[src/rtl/dmem_arbiter.sv]
// Two-port arbiter in front of a word-wide async-read / sync-write data memory.
// Handles RISC-V sub-word loads and implements byte/half stores as read-modify-write.
module dmem_arbiter #(
  parameter int unsigned DATA_WIDTH  = 32,
  parameter int unsigned DEPTH_WORDS = 10001,
  parameter bit          RR_EN       = 1'b1
) (
  input  logic                  clk,
  input  logic                  rst_n,
  input  logic                  p0_req,
  input  logic                  p0_we,
  input  logic [2:0]            p0_funct3,
  input  logic [31:0]           p0_addr,
  input  logic [DATA_WIDTH-1:0] p0_wdata,
  output logic                  p0_gnt,
  output logic [DATA_WIDTH-1:0] p0_rdata,
  output logic                  p0_err,
  input  logic                  p1_req,
  input  logic                  p1_we,
  input  logic [2:0]            p1_funct3,
  input  logic [31:0]           p1_addr,
  input  logic [DATA_WIDTH-1:0] p1_wdata,
  output logic                  p1_gnt,
  output logic [DATA_WIDTH-1:0] p1_rdata,
  output logic                  p1_err,
  output logic [DATA_WIDTH-1:0] mem_a,
  output logic                  mem_we,
  output logic [DATA_WIDTH-1:0] mem_wd,
  input  logic [DATA_WIDTH-1:0] mem_rd
);

  typedef enum logic [0:0] {StIdle, StRmwWr} state_e;

  state_e                state_q, state_d;
  logic                  rr_q, rr_d;  // port favoured on the next tie
  logic [DATA_WIDTH-1:0] rmw_idx_q, rmw_idx_d;
  logic [DATA_WIDTH-1:0] rmw_data_q, rmw_data_d;

  logic                  win;
  logic                  s_we;
  logic [2:0]            s_f3;
  logic [31:0]           s_addr;
  logic [DATA_WIDTH-1:0] s_wdata;
  logic [DATA_WIDTH-1:0] word_idx;
  logic                  in_range;
  logic                  s_err;
  logic [7:0]            ld_b;
  logic [15:0]           ld_h;
  logic [DATA_WIDTH-1:0] ld_ext;
  logic [DATA_WIDTH-1:0] merged;

  logic [1:0]                 gnt_v, err_v;
  logic [1:0][DATA_WIDTH-1:0] rdata_v;

  // Winner: sole requester, else the pointer (or port 0 with fixed priority).
  always_comb begin
    if (p0_req && p1_req) win = RR_EN ? rr_q : 1'b0;
    else                  win = p1_req;
  end

  assign s_we    = win ? p1_we     : p0_we;
  assign s_f3    = win ? p1_funct3 : p0_funct3;
  assign s_addr  = win ? p1_addr   : p0_addr;
  assign s_wdata = win ? p1_wdata  : p0_wdata;

  assign word_idx = {{(DATA_WIDTH-30){1'b0}}, s_addr[31:2]};
  assign in_range = ({2'b00, s_addr[31:2]} < DEPTH_WORDS);

  always_comb begin
    s_err = 1'b0;
    case (s_f3)
      3'b000:         s_err = 1'b0;
      3'b001:         s_err = s_addr[0];
      3'b010:         s_err = |s_addr[1:0];
      3'b100, 3'b101: s_err = s_we | (s_f3[0] & s_addr[0]);
      default:        s_err = 1'b1;
    endcase
    if (!in_range) s_err = 1'b1;
  end

  assign ld_b = mem_rd[{s_addr[1:0], 3'b000} +: 8];
  assign ld_h = mem_rd[{s_addr[1], 4'b0000} +: 16];

  always_comb begin
    case (s_f3)
      3'b000:  ld_ext = {{(DATA_WIDTH-8){ld_b[7]}}, ld_b};
      3'b001:  ld_ext = {{(DATA_WIDTH-16){ld_h[15]}}, ld_h};
      3'b100:  ld_ext = {{(DATA_WIDTH-8){1'b0}}, ld_b};
      3'b101:  ld_ext = {{(DATA_WIDTH-16){1'b0}}, ld_h};
      default: ld_ext = mem_rd;
    endcase
  end

  always_comb begin
    merged = mem_rd;
    if (s_f3 == 3'b000) merged[{s_addr[1:0], 3'b000} +: 8] = s_wdata[7:0];
    else                merged[{s_addr[1], 4'b0000} +: 16] = s_wdata[15:0];
  end

  always_comb begin
    state_d    = state_q;
    rr_d       = rr_q;
    rmw_idx_d  = rmw_idx_q;
    rmw_data_d = rmw_data_q;
    gnt_v      = '0;
    err_v      = '0;
    rdata_v    = '0;
    mem_a      = '0;
    mem_we     = 1'b0;
    mem_wd     = '0;
    case (state_q)
      StIdle: begin
        if (p0_req || p1_req) begin
          gnt_v[win] = 1'b1;
          rr_d       = ~win;
          mem_a      = word_idx;
          if (s_err) begin
            err_v[win] = 1'b1;
          end else if (!s_we) begin
            rdata_v[win] = ld_ext;
          end else if (s_f3 == 3'b010) begin
            mem_we = 1'b1;
            mem_wd = s_wdata;
          end else begin
            state_d    = StRmwWr;
            rmw_idx_d  = word_idx;
            rmw_data_d = merged;
          end
        end
      end
      StRmwWr: begin
        mem_a   = rmw_idx_q;
        mem_we  = 1'b1;
        mem_wd  = rmw_data_q;
        state_d = StIdle;
      end
      default: state_d = StIdle;
    endcase
    // Reset must silence the write strobe even before the state register clears.
    if (!rst_n) begin
      gnt_v   = '0;
      err_v   = '0;
      rdata_v = '0;
      mem_we  = 1'b0;
    end
  end

  always_ff @(posedge clk or negedge rst_n) begin
    if (!rst_n) begin
      state_q    <= StIdle;
      rr_q       <= 1'b0;
      rmw_idx_q  <= '0;
      rmw_data_q <= '0;
    end else begin
      state_q    <= state_d;
      rr_q       <= rr_d;
      rmw_idx_q  <= rmw_idx_d;
      rmw_data_q <= rmw_data_d;
    end
  end

  assign p0_gnt   = gnt_v[0];
  assign p1_gnt   = gnt_v[1];
  assign p0_err   = err_v[0];
  assign p1_err   = err_v[1];
  assign p0_rdata = rdata_v[0];
  assign p1_rdata = rdata_v[1];

endmodule
[config.mk]
export PLATFORM = asap7
export DESIGN_NAME = dmem_arbiter
export DESIGN_NICKNAME = d
export VERILOG_FILES = /design/src/rtl/dmem_arbiter.sv
export SDC_FILE = /design/constraint.sdc
export NUM_CORES = 1
export LEC_CHECK = 0
export BUFFER_PORTS_ARGS = -buffer_cell BUFx2_ASAP7_75t_R
export CORE_UTILIZATION = 45
export CORNER = BC
export DETAILED_ROUTE_END_ITERATION = 10
export PLACE_DENSITY = 0.75
export SLEW_MARGIN = 0
export SYNTH_ARGS = -nofsm -noshare
export SYNTH_HDL_FRONTEND = slang
export SYNTH_SLANG_ARGS = --single-unit
[constraint.sdc]
# times in ps, capacitances in fF
create_clock -name clk -period 610 [get_ports clk]
set_input_delay 61 -clock clk [delete_from_list [all_inputs] [get_ports clk]]
set_output_delay 61 -clock clk [all_outputs]
set_load 10 [all_outputs]
---- Word-level counts from Yosys, hierarchy flattened ----
Index checks and enable logic that the tools add are counted.
storage, ports and cells
  register bits ........................... 64
  bits of input ports ..................... 172
  output and inout bits ................... 133
  word-level logic and storage cells ...... 79
cells by class
  $add $sub $neg .......................... 2
  order comparisons ....................... 3
  equal/unequal tests ..................... 4
  shift-type cells ........................ 6
  multiplexer cells ....................... 45
  bitwise operators ....................... 7
  reduce and logical (&&, ||, !) cells .... 8
operators with widths
  kind                                                                     number
  64-bit two-way mux                                                       5
  32-bit two-way mux                                                       8
  32-bit case mux with 2 select lines                                      2
  32-bit case mux with 4 select lines                                      1
  64-bit bitwise AND                                                       1
  32-bit bitwise mux                                                       2
  32-bit demux with 1-bit select                                           1
  16-bit by 7-bit variable shift with 32-bit output, first input constant  1
  8-bit by 7-bit variable shift with 32-bit output, first input constant   1
  16-bit by 7-bit variable part select with 32-bit output                  1
  32-bit by 6-bit variable part select with 16-bit output                  1
  32-bit by 6-bit variable part select with 8-bit output                   1
  8-bit by 7-bit variable part select with 32-bit output                   1
  30-bit by 14-bit < comparator with 1-bit output, second input constant   1
  30-bit two-way mux                                                       1
  2-bit two-way mux                                                        7
  5-bit negator with 7-bit output                                          2
  1-bit two-way mux                                                        13
  3-bit == test, second input constant                                     2
  5-bit AND reduction                                                      1
  1-bit NOT                                                                4
  1-bit case mux with 2 select lines                                       2
  1-bit case mux with 4 select lines                                       1
  2-bit OR reduction                                                       2
  12 further kinds                                                         13

---- Longest topological paths before layout ----
Gate-level depths: netlist of run 1.
  depth in word-level cells ............... 12
  gate-level depth with buffers ........... 10
  gate-level depth less buffers ........... 7

---- Least setup slack after synthesis of run 1 ----
OpenSTA, ideal clock, no wires.
  path kind ............................... input-to-output
  from .................................... input port p0_req
  to ...................................... output port mem_wd[0]
  arrival time ............................ 275.2 ps
  required time ........................... 549.0 ps
  setup slack ............................. 273.8 ps
  cell stages on the path ................. 8
  buffers on the path ..................... 1
  path through ............................ AND2x4 -> OR4x2 -> OA211x2 -> OR4x1 -> NOR2x2 -> AND5x2 -> BUFx2 -> AO22x1
on the way
  longest elaborated chain between the ends .. 10
  elaborated cells between the ends (all ways) .. 24
  classes of those cells .................. order compare: 1; eq/ne: 4; mux: 12; bitwise: 2; reduce/logical: 5
ends and longest elaborated chain
  item                                                                                     RTL line  RTL
  start: declaration                                                                       10        input logic p0_req,
  branches (longest 8 deep; another with 30-bit by 14-bit < comparator with 1-bit output)  -
  32-bit two-way mux (*)                                                                   113       if (p0_req || p1_req) begin
  32-bit case mux with 2 select lines (*)                                                  111       case (state_q)
  end: declaration                                                                         28        output logic [DATA_WIDTH-1:0] mem_wd,
Every way passes the cells marked *.

---- Worst setup path in the final report of run 1 ----
  from .................................... register rr_q
  to ...................................... output port p1_rdata[20]
on the way
  longest elaborated chain between the ends .. 11
  elaborated cells between the ends (all ways) .. 30
  classes of those cells .................. order compare: 3; eq/ne: 4; shift: 2; mux: 14; bitwise: 3; reduce/logical: 4
ends and longest elaborated chain
  item                                                        RTL line  RTL
  start: declaration                                          35        logic rr_q, rr_d;
  start signal: assignment                                    156       rr_q <= rr_d;
  1-bit two-way mux (*)                                       57        if (p0_req && p1_req) win = RR_EN ? rr_q : 1'b0;
  branches (longest 6 deep; another with 64-bit bitwise AND)  -
  64-bit two-way mux (*)                                      117       if (s_err) begin
  64-bit two-way mux (*)                                      113
  64-bit two-way mux (*)                                      111
  64-bit two-way mux (*)                                      140       if (!rst_n) begin
  end: declaration                                            24        output logic [DATA_WIDTH-1:0] p1_rdata,
Marks and branches as above.

==> results.json, run 1 <==
{
  "outcome": "finished clean",
  "path_max_fanout": 40,
  "die_area_um2": 275,
  "slew_viol_final": 0,
  "gp_routability_congestion": 0.606,
  "finalHoldViolCount": 0,
  "cp.arrival_ps": 502,
  "path_class": "reg -> out",
  "synth.area.top_cells": "DFFASRHQNx1, OA21x2, AO21x1, AND2x2, AO22x1",
  "pwr-share-seq_pct": 27.8,
  "cap_violations": 0,
  "htree_levels": 3,
  "worstSkewPairLatency_ps": 47,
  "postCtsSetupRepairBufs": 0,
  "fp-row-count": 53,
  "p_leak_nw": 74.8,
  "slowest_delay_ps": 74,
  "rsz0062_at_grt": "false",
  "overflow": 0,
  "cts_hold_buf": 0,
  "post-route-min-period_ps": 563,
  "fin_crit_sh_pct": 92.3,
  "slew_headroom_pct": 30.8,
  "switching_share_pct": 40.5,
  "power_frac_comb_pct": 45.7,
  "ys_async_sr_fraction_pct": 100,
  "crit_top_cell": "NAND2x2",
  "critPathSlowestCell": "AO21x1",
  "synthDistinctLibCells": 39,
  "yosys_most_used_dff": "DFFASRHQNx1",
  "cts_root_buf": "BUFx4",
  "clk_pin_slew_ps": 18,
  "ant_nets": 0,
  "drc": 0,
  "yosysTopAreaCellShare_pct": 25.4,
  "wl_m4_um": 396,
  "cp_cell_sequence": "NAND2x2 -> NAND2x2 -> AOI21x1 -> AOI221x1 -> NOR3x1 -> AO21x1 -> OA21x2 -> BUFx2",
  "syn_inst": 805,
  "diodes": 0,
  "vias": 9320,
  "io_pins": 305,
  "clkPwrFrac_pct": 26.5,
  "drt_iter0_drc": 233,
  "yosysTopAreaCell": "DFFASRHQNx1",
  "viasPerCell": 7.58,
  "cts_tree": "done",
  "nets": 1291,
  "m2_length_mm": 1.04,
  "track_usage_pct": 12.9,
  "final_util_pct": 57.8,
  "n_fill_cell": 1261,
  "yosys_warnings": 1,
  "ys_seq_area_share_pct": 25.4,
  "startpoint_type": "flip-flop",
  "core_um2": 208,
  "drive_gt1_share_pct": 49.1,
  "port_buffers": 302,
  "hpwl_mm": 2.41,
  "dr.pass1.iters": 4,
  "die_h_um": 16.6,
  "m3_length_mm": 1.37,
  "hold_class": "in -> async",
  "cts_buffers": 9,
  "grt_start_max_net_pins": 65,
  "wl_per_cell_um": 2.47,
  "skew_ps": 3.33,
  "endpoint_kind": "output pin",
  "intPower_uw": 276,
  "cp.required_ps": 549,
  "grt_pass1_wl_mm": 4.55,
  "p_per_area_nw_per_um2": 3860,
  "setup_viol": 0,
  "netlist_area_um2": 95.5,
  "reg2regPathDepth": 8,
  "tns_ps": 0,
  "p_sw_uw": 188,
  "syn_avg_cell_area_um2": 0.119,
  "wl_mm": 3.03,
  "clock-sinks": 64,
  "ys_ff_latch": 64,
  "fp.dieW_um": 16.6,
  "fmax_mhz": 1780,
  "grt_pass1_vias": 8444,
  "cts_buffer_depth": 2,
  "area_delta_synth_final_pct": 25.7,
  "tightestPinTransition_ps": 221,
  "irDropWorstVdd_v": 0.00160,
  "start_util_pct": 46.0,
  "cts.repair.resized": 0
}
## cells in the final DEF, fill, tap and decap left out, types with 2 or more instances in the layout
| cell type | count |
|---|---|
| AO21x1 | 87 |
| AO222x2 | 5 |
| AND3x1 | 71 |
| AOI221x1 | 4 |
| OA22x2 | 16 |
| OAI22x1 | 13 |
| OR2x2 | 13 |
| OR4x1 | 19 |
| BUFx2 | 302 |
| NAND2x2 | 2 |
| DFFASRHQNx1 | 64 |
| INVx4 | 2 |
| BUFx12 | 2 |
| OR3x1 | 9 |
| AND4x1 | 6 |
| NOR2x1 | 35 |
| TIELOx1 | 2 |
| BUFx3 | 8 |
| INVx1 | 55 |
| AO221x1 | 11 |
| TIEHIx1 | 64 |
| OA21x2 | 88 |
| AND2x2 | 84 |
| OA211x2 | 6 |
| INVx2 | 2 |
| AOI21x1 | 31 |
| AO22x1 | 51 |
| AND5x2 | 2 |
| INVx3 | 2 |
| BUFx4 | 9 |
| NAND2x1 | 41 |
| OR5x1 | 2 |
| OR4x2 | 3 |
| OAI21x1 | 3 |
## state kept, by name (all words and copies together), names as in the netlist
| register | flops |
|---|---|
| rmw_data_q | 32 |
| rr_q | 1 |
| state_q | 1 |
| rmw_idx_q | 30 |
## cell families after synthesis
family	synth area share (%)
compound gates	37.6
simple gates	28.0
buf+inv	8.90
flops	25.4
other cells	0.0916
## metrics by stage
| stage | setup WS (ps) | total power [mW] | hold WS [ps] | std cells | cell area (um2) |
|---|---|---|---|---|---|
| after global placement | 117 | 0.342 | 40.5 | 1214 | 118 |
| after floorplan | 274 | 0.289 | 38.7 | 869 | 98.3 |
| final | 46.9 | 0.464 | 9.83 | 1229 | 120 |
| after global routing | 35.1 | 0.476 | 6.53 | 1229 | 120 |
| after detailed placement | 110 | 0.343 | 40.3 | 1214 | 118 |
| after CTS | 73.5 | 0.463 | 8.06 | 1229 | 120 |
## cell type report
class                   count  area [um2]  share of cell area (%)
multi-input cells         610        62.8                    52.3
flip-flops and latches     64        24.3                    20.2
repair buffers            311        22.9                    19.0
well taps                 106        3.09                    2.57
tie cells                  66        2.89                    2.40
inverters                  57        2.52                    2.10
clock buffers              11        1.39                    1.15
clock inverters             4       0.321                   0.267
## per-layer routing
layer  part of all wire, %  track usage (%)
M6                       0                0
M3                      45             24.0
M4                      13             4.31
M7                       0                0
M2                      34             29.3
M5                     7.5             5.94
## worst paths after layout
path | startpoint | to | slack (ps)
hold / removal | rst_n | rmw_idx_q[7]$_DFFE_PN0P_ | 10
setup / recovery | rr_q$_DFFE_PN0P_ | p1_rdata[20] | 47
min in group clk | p0_addr[9] | rmw_idx_q[7]$_DFFE_PN0P_ | 31
setup reg to reg | rr_q$_DFFE_PN0P_ | rmw_data_q[16]$_DFFE_PN0P_ | 167
max in group asynchronous | rst_n | rmw_idx_q[22]$_DFFE_PN0P_ | 504
hold reg to reg | rmw_idx_q[16]$_DFFE_PN0P_ | rmw_idx_q[16]$_DFFE_PN0P_ | 41
## synth_stat cells (13+ instances only)
cell type and n:
AND2x2 84, AND3x1 71, AO21x1 87, AO22x1 51, AOI21x1 31, BUFx2 56
DFFASRHQNx1 64, INVx1 55, NAND2x1 42, NOR2x1 35, OA21x2 88, OA22x2 16
OAI22x1 13, OR2x2 13, OR4x1 19
## power by group through the flow
| stage | registers (mW) | clock network (mW) | logic [mW] |
|---|---|---|---|
| finish | 0.129 | 0.123 | 0.212 |
| global route | 0.129 | 0.129 | 0.219 |
| CTS | 0.129 | 0.124 | 0.210 |
| detailed placement | 0.132 | 0 | 0.210 |
| global placement | 0.132 | 0 | 0.209 |
| floorplan | 0.132 | 0 | 0.156 |
## worst max-delay path: cells and delay by family, from the launching register on
family / cells / cell delay, ps
AO/OA/AOI/OAI: 4 / 190
AND/OR/NAND/NOR: 3 / 145
buffers and inverters: 1 / 26
flip-flops: 1 / 55
Note: power is estimated with default switching activity, not from simulation.
==> run 2: changes to the inputs <==
PLACE_DENSITY = 0.82   (was 0.75)
==> run 2 against run 1 <==
Effect of this change: global-route usage barely moved; sequential share of layout area barely moved; power rose by 3.1%; clock skew fell by 0.73 ps; fmax rose by 2.1%; utilization rose by 0.070 points; first-iteration DRC count rose by 45%.
==> results.json, run 2 (synthesized netlist as in run 1, its figures left out) <==
{
  "overflow": 0,
  "ant_nets": 0,
  "slowest_delay_ps": 76,
  "dpl-instance-area_um2": 118,
  "drt_iter0_drc": 337,
  "dr.pass1.iters": 4,
  "final_util_pct": 57.8,
  "largest_reg_flops": 32,
  "gp_routability_congestion": 0.627,
  "rsz0062_at_grt": "false",
  "startpoint_type": "flip-flop",
  "outcome": "finished clean",
  "path_max_fanout": 42,
  "diodes": 0,
  "grt_start_max_net_pins": 58,
  "wl_per_cell_um": 2.48,
  "skew_ps": 2.60,
  "cts_buffer_depth": 2,
  "seqCellArea_um2": 24.3,
  "fin_crit_sh_pct": 90.4,
  "post-route-min-period_ps": 552,
  "drc": 0,
  "start_util_pct": 46.0,
  "cts_hold_buf": 0,
  "path_class": "reg -> out",
  "finalHoldViolCount": 0,
  "stdcell_area_um2": 120,
  "worstSkewPairLatency_ps": 47,
  "p_leak_nw": 75.0,
  "reg_top3": "rmw_data_q (32), rmw_idx_q (30)",
  "core_um2": 208,
  "cp.arrival_ps": 491,
  "cap_violations": 0,
  "drive_gt1_share_pct": 49.0,
  "fp-row-count": 53,
  "irDropWorstVdd_v": 0.00141,
  "vias": 9508,
  "multiInputGateArea_um2": 62.8,
  "fp.dieW_um": 16.6,
  "cts_tree": "done",
  "cp_cell_sequence": "NAND2x2 -> NAND2x2 -> AOI21x1 -> AOI221x1 -> NOR3x1 -> AO21x1 -> OA21x2 -> BUFx2",
  "cp.required_ps": 549,
  "slew_viol_final": 0,
  "endpoint_kind": "output pin",
  "layout_commonest_cell": "BUFx2",
  "cts_root_buf": "BUFx4",
  "cts.repair.resized": 0,
  "clk_pin_slew_ps": 16,
  "critPathSlowestCell": "AO21x1",
  "regMostFlops": "rmw_data_q",
  "track_usage_pct": 12.9,
  "slew_headroom_pct": 32.1,
  "die_area_um2": 275,
  "crit_top_cell": "NAND2x2",
  "n_fill_cell": 1203,
  "hpwl_mm": 2.42,
  "postCtsSetupRepairBufs": 0,
  "htree_levels": 3,
  "area_delta_synth_final_pct": 25.9,
  "tightestPinTransition_ps": 217,
  "die_h_um": 16.6,
  "fmax_mhz": 1810,
  "tns_ps": 0,
  "p_per_area_nw_per_um2": 3980,
  "io_pins": 305,
  "clock-sinks": 64,
  "layout_common_cells": "BUFx2, OA21x2, AO21x1",
  "cts_buffers": 9,
  "setup_viol": 0,
  "grt_pass1_vias": 8706,
  "grt_pass1_wl_mm": 4.57,
  "hold_class": "in -> async",
  "port_buffers": 302,
  "nets": 1290,
  "wl_mm": 3.04,
  "viasPerCell": 7.74
}
[run 2: worst paths after layout]
path	start	to	slack [ps]	cells past startpoint
worst min register to register	rmw_idx_q[18]$_DFFE_PN0P_	rmw_idx_q[18]$_DFFE_PN0P_	41	1
worst max-delay path	rr_q$_DFFE_PN0P_	p1_rdata[16]	58	8
worst min-delay path	rst_n	rmw_idx_q[23]$_DFFE_PN0P_	12	1
max in group asynchronous	rst_n	rmw_data_q[3]$_DFFE_PN0P_	508	2
min in group clk	p0_addr[13]	rmw_idx_q[11]$_DFFE_PN0P_	30	3
worst max register to register	rr_q$_DFFE_PN0P_	rmw_data_q[18]$_DFFE_PN0P_	183	8
[run 2: layer usage]
metal,up-vias,track usage [%],wire [um]
M3,909,24.9,1400
M1,3452,-,-
M5,2,6.13,254
M2,4887,27.9,987
M6,2,0,0
M7,-,0,1
M4,256,4.26,400
[run 2: layout make-up]
cell class,count,share of cell area (%)
Multi-Input combinational cell,610,52.2
Sequential cell,64,20.2
Timing Repair Buffer,310,18.9
Tap cell,106,2.57
Tie cell,66,2.40
Inverter,57,2.10
Clock buffer,14,1.55
Clock inverter,1,0.0606
[run 2: per-stage QoR]
step | setup WS [ps] | instances | hold WS [ps] | power [mW]
2_1_floorplan | 274 | 869 | 38.7 | 0.289
3_3_place_gp | 113 | 1213 | 40.6 | 0.341
3_5_place_dp | 108 | 1213 | 40.5 | 0.342
4_1_cts | 75.4 | 1228 | 12.7 | 0.477
5_1_grt | 45.2 | 1228 | 11.7 | 0.489
6_report | 58.5 | 1228 | 12.4 | 0.478
[run 2: power breakdown]
| group | internal, mW | switching [mW] | leakage, nW |
|---|---|---|---|
| Combinational | 0.0866 | 0.125 | 65.3 |
| Clock | 0.0782 | 0.0595 | 1.61 |
| Sequential | 0.128 | 0.000461 | 8.06 |
| Total | 0.293 | 0.185 | 75.0 |
[run 2: worst max-delay path: cells and delay by family, from the launching register on]
kind / cells / cell delay [ps]
AOI/OAI and AO/OA: 4 / 189
and+or+nand+nor: 3 / 148
DFF: 1 / 55
buffers and inverters: 1 / 26
==> run 3: changes to the inputs <==
BUFFER_PORTS_ARGS = unset   (was -buffer_cell BUFx2_ASAP7_75t_R)
DONT_BUFFER_PORTS = 1   (was unset)
PLACE_DENSITY = 0.69   (was 0.82)
==> run 3 against run 2 <==
Effect of this change: utilization decreased by 11 points; global-route usage decreased by 0.71 points; sequential power about the same; sequential cell count unchanged; clock-buffer cell count is 4 lower; routed wire length fell by 4.8%; register-to-register slack worse by 56 ps; critical endpoint is now p0_rdata[30]; largest cell class unchanged; largest power group unchanged.
==> results.json, run 3 (synthesized netlist as in run 1, its figures left out) <==
{
  "p_per_area_nw_per_um2": 4150,
  "cts_buffer_depth": 2,
  "cp.required_ps": 549,
  "wl_mm": 2.90,
  "grt_pass1_vias": 7061,
  "crit_top_cell": "AO21x1",
  "skew_ps": 3.79,
  "tightestPinTransition_ps": 229,
  "irDropWorstVdd_v": 0.00117,
  "fp-row-count": 53,
  "wl_per_cell_um": 3.12,
  "viasPerCell": 8.79,
  "die_area_um2": 275,
  "clock-sinks": 64,
  "layout_commonest_cell": "OA21x2",
  "fin_crit_sh_pct": 90.1,
  "outcome": "finished clean",
  "path_max_fanout": 49,
  "fmax_mhz": 1820,
  "nets": 990,
  "ant_nets": 0,
  "hold_class": "in -> async",
  "endpoint_kind": "output pin",
  "regMostFlops": "rmw_data_q",
  "port_buffers": 0,
  "r2r-start": "rr_q$_DFFE_PN0P_",
  "largest_reg_flops": 32,
  "overflow": 0,
  "reg_top3": "rmw_data_q (32), rmw_idx_q (30)",
  "vias": 8166,
  "cts_buffers": 9,
  "cts_tree": "done",
  "cts_root_buf": "BUFx4",
  "fp.dieW_um": 16.6,
  "critPathBufInv": 1,
  "rsz0062_at_grt": "false",
  "finalHoldViolCount": 0,
  "cp.arrival_ps": 488,
  "diodes": 0,
  "cap_violations": 0,
  "r2r_end": "rmw_data_q[19]$_DFFE_PN0P_",
  "clk_pin_slew_ps": 19,
  "startpoint_type": "flip-flop",
  "slowest_delay_ps": 72,
  "power_uw": 406,
  "start_util_pct": 46.0,
  "tns_ps": 0,
  "dpl-instance-area_um2": 96.0,
  "slew_headroom_pct": 28.4,
  "worst_slack_ps": 60.5,
  "setup_viol": 0,
  "cp_top_family": "compound AO/OA/AOI/OAI gates",
  "cts.repair.resized": 0,
  "die_h_um": 16.6,
  "grt_pass1_wl_mm": 4.21,
  "layout_common_cells": "OA21x2, AO21x1, AND2x2",
  "dr.pass1.iters": 4,
  "dpl_worst_slack_ps": 145,
  "hpwl_mm": 2.20,
  "core_um2": 208,
  "io_pins": 305,
  "path_class": "reg -> out",
  "htree_levels": 3,
  "post-route-min-period_ps": 549,
  "slew_viol_final": 0,
  "cp_cell_sequence": "NAND2x2 -> BUFx3 -> AO21x1 -> AO221x1 -> NOR3x1 -> AO21x1 -> OA21x2",
  "stdcell_area_um2": 97.8,
  "reg2regPathDepth": 9,
  "critPathSlowestCell": "AO21x1",
  "drt_iter0_drc": 227,
  "p_leak_nw": 58.7,
  "grt_start_max_net_pins": 78,
  "drive_gt1_share_pct": 30.5,
  "reg2reg_slack_ps": 127,
  "worstSkewPairLatency_ps": 47,
  "drc": 0,
  "holdWs_ps": 8.00,
  "track_usage_pct": 12.2,
  "area_delta_synth_final_pct": 2.41,
  "gp_routability_congestion": 0.627
}
[run 3: cell types whose count changed in the layout (fill, tap and decap cells not counted)]
cell / previous run / this run
BUFx12: 3 / 0
INVx5: 0 / 1
BUFx2: 303 / 6
INVx4: 0 / 4
BUFx6f: 1 / 0
BUFx8: 1 / 0
BUFx3: 7 / 5
[run 3: worst max-delay path by stage]
stage	to	from	depth (start not counted)	slack (ps)
after detailed placement	p0_rdata[30]	rr_q$_DFFE_PN0P_	7	145
after global placement	p1_rdata[30]	rr_q$_DFFE_PN0P_	7	148
after floorplan	mem_wd[0]	p0_req	8	274
final	p0_rdata[30]	rr_q$_DFFE_PN0P_	7	61
after global routing	p0_rdata[30]	rr_q$_DFFE_PN0P_	7	49
after CTS	p0_rdata[30]	rr_q$_DFFE_PN0P_	7	88
[run 3: worst register-to-register path: cells and delay by family (launching register included)]
family	cells	stage delay, ps
compound gates	3	127
buf+inv	2	115
simple gates	4	172
flops	1	56
[run 3: area by class of cell]
cell class,count,area (um2)
Multi-Input combinational cell,610,62.8
Inverter,57,2.52
Clock buffer,10,0.991
Sequential cell,64,24.3
Timing Repair Buffer,10,0.802
Tap cell,106,3.09
Fill cell,1175,110
Clock inverter,6,0.525
Tie cell,66,2.89
[run 3: routing by layer]
metal / GRT usage, % / routed length (um) / vias up
M2: 26.7 / 986 / 4333
M4: 6.44 / 428 / 230
M5: 5.64 / 233 / 2
M6: 0 / 0 / 0
M3: 21.5 / 1250 / 748
M7: 0 / 0 / -
M1: - / - / 2853
[run 3: stage by stage]
step / utilization, % / cells
floorplan: - / 869
detailed placement: 46.2 / 908
finish: 47.1 / 929
global placement: 46.2 / 908
CTS: 47.1 / 929
global route: 47.1 / 929
[run 3: report_power, final]
group	leakage [nW]	switching [mW]	total, mW	internal, mW
registers	8.06	0.000456	0.128	0.128
logic	49.5	0.106	0.167	0.0614
clock network	1.12	0.0667	0.110	0.0434
[run 3: repair_timing]
action                                 4_1_cts  5_1_grt
hold buffers                                 5        0
setup buffers                                0        0
endpoints found under the hold margin        5        0
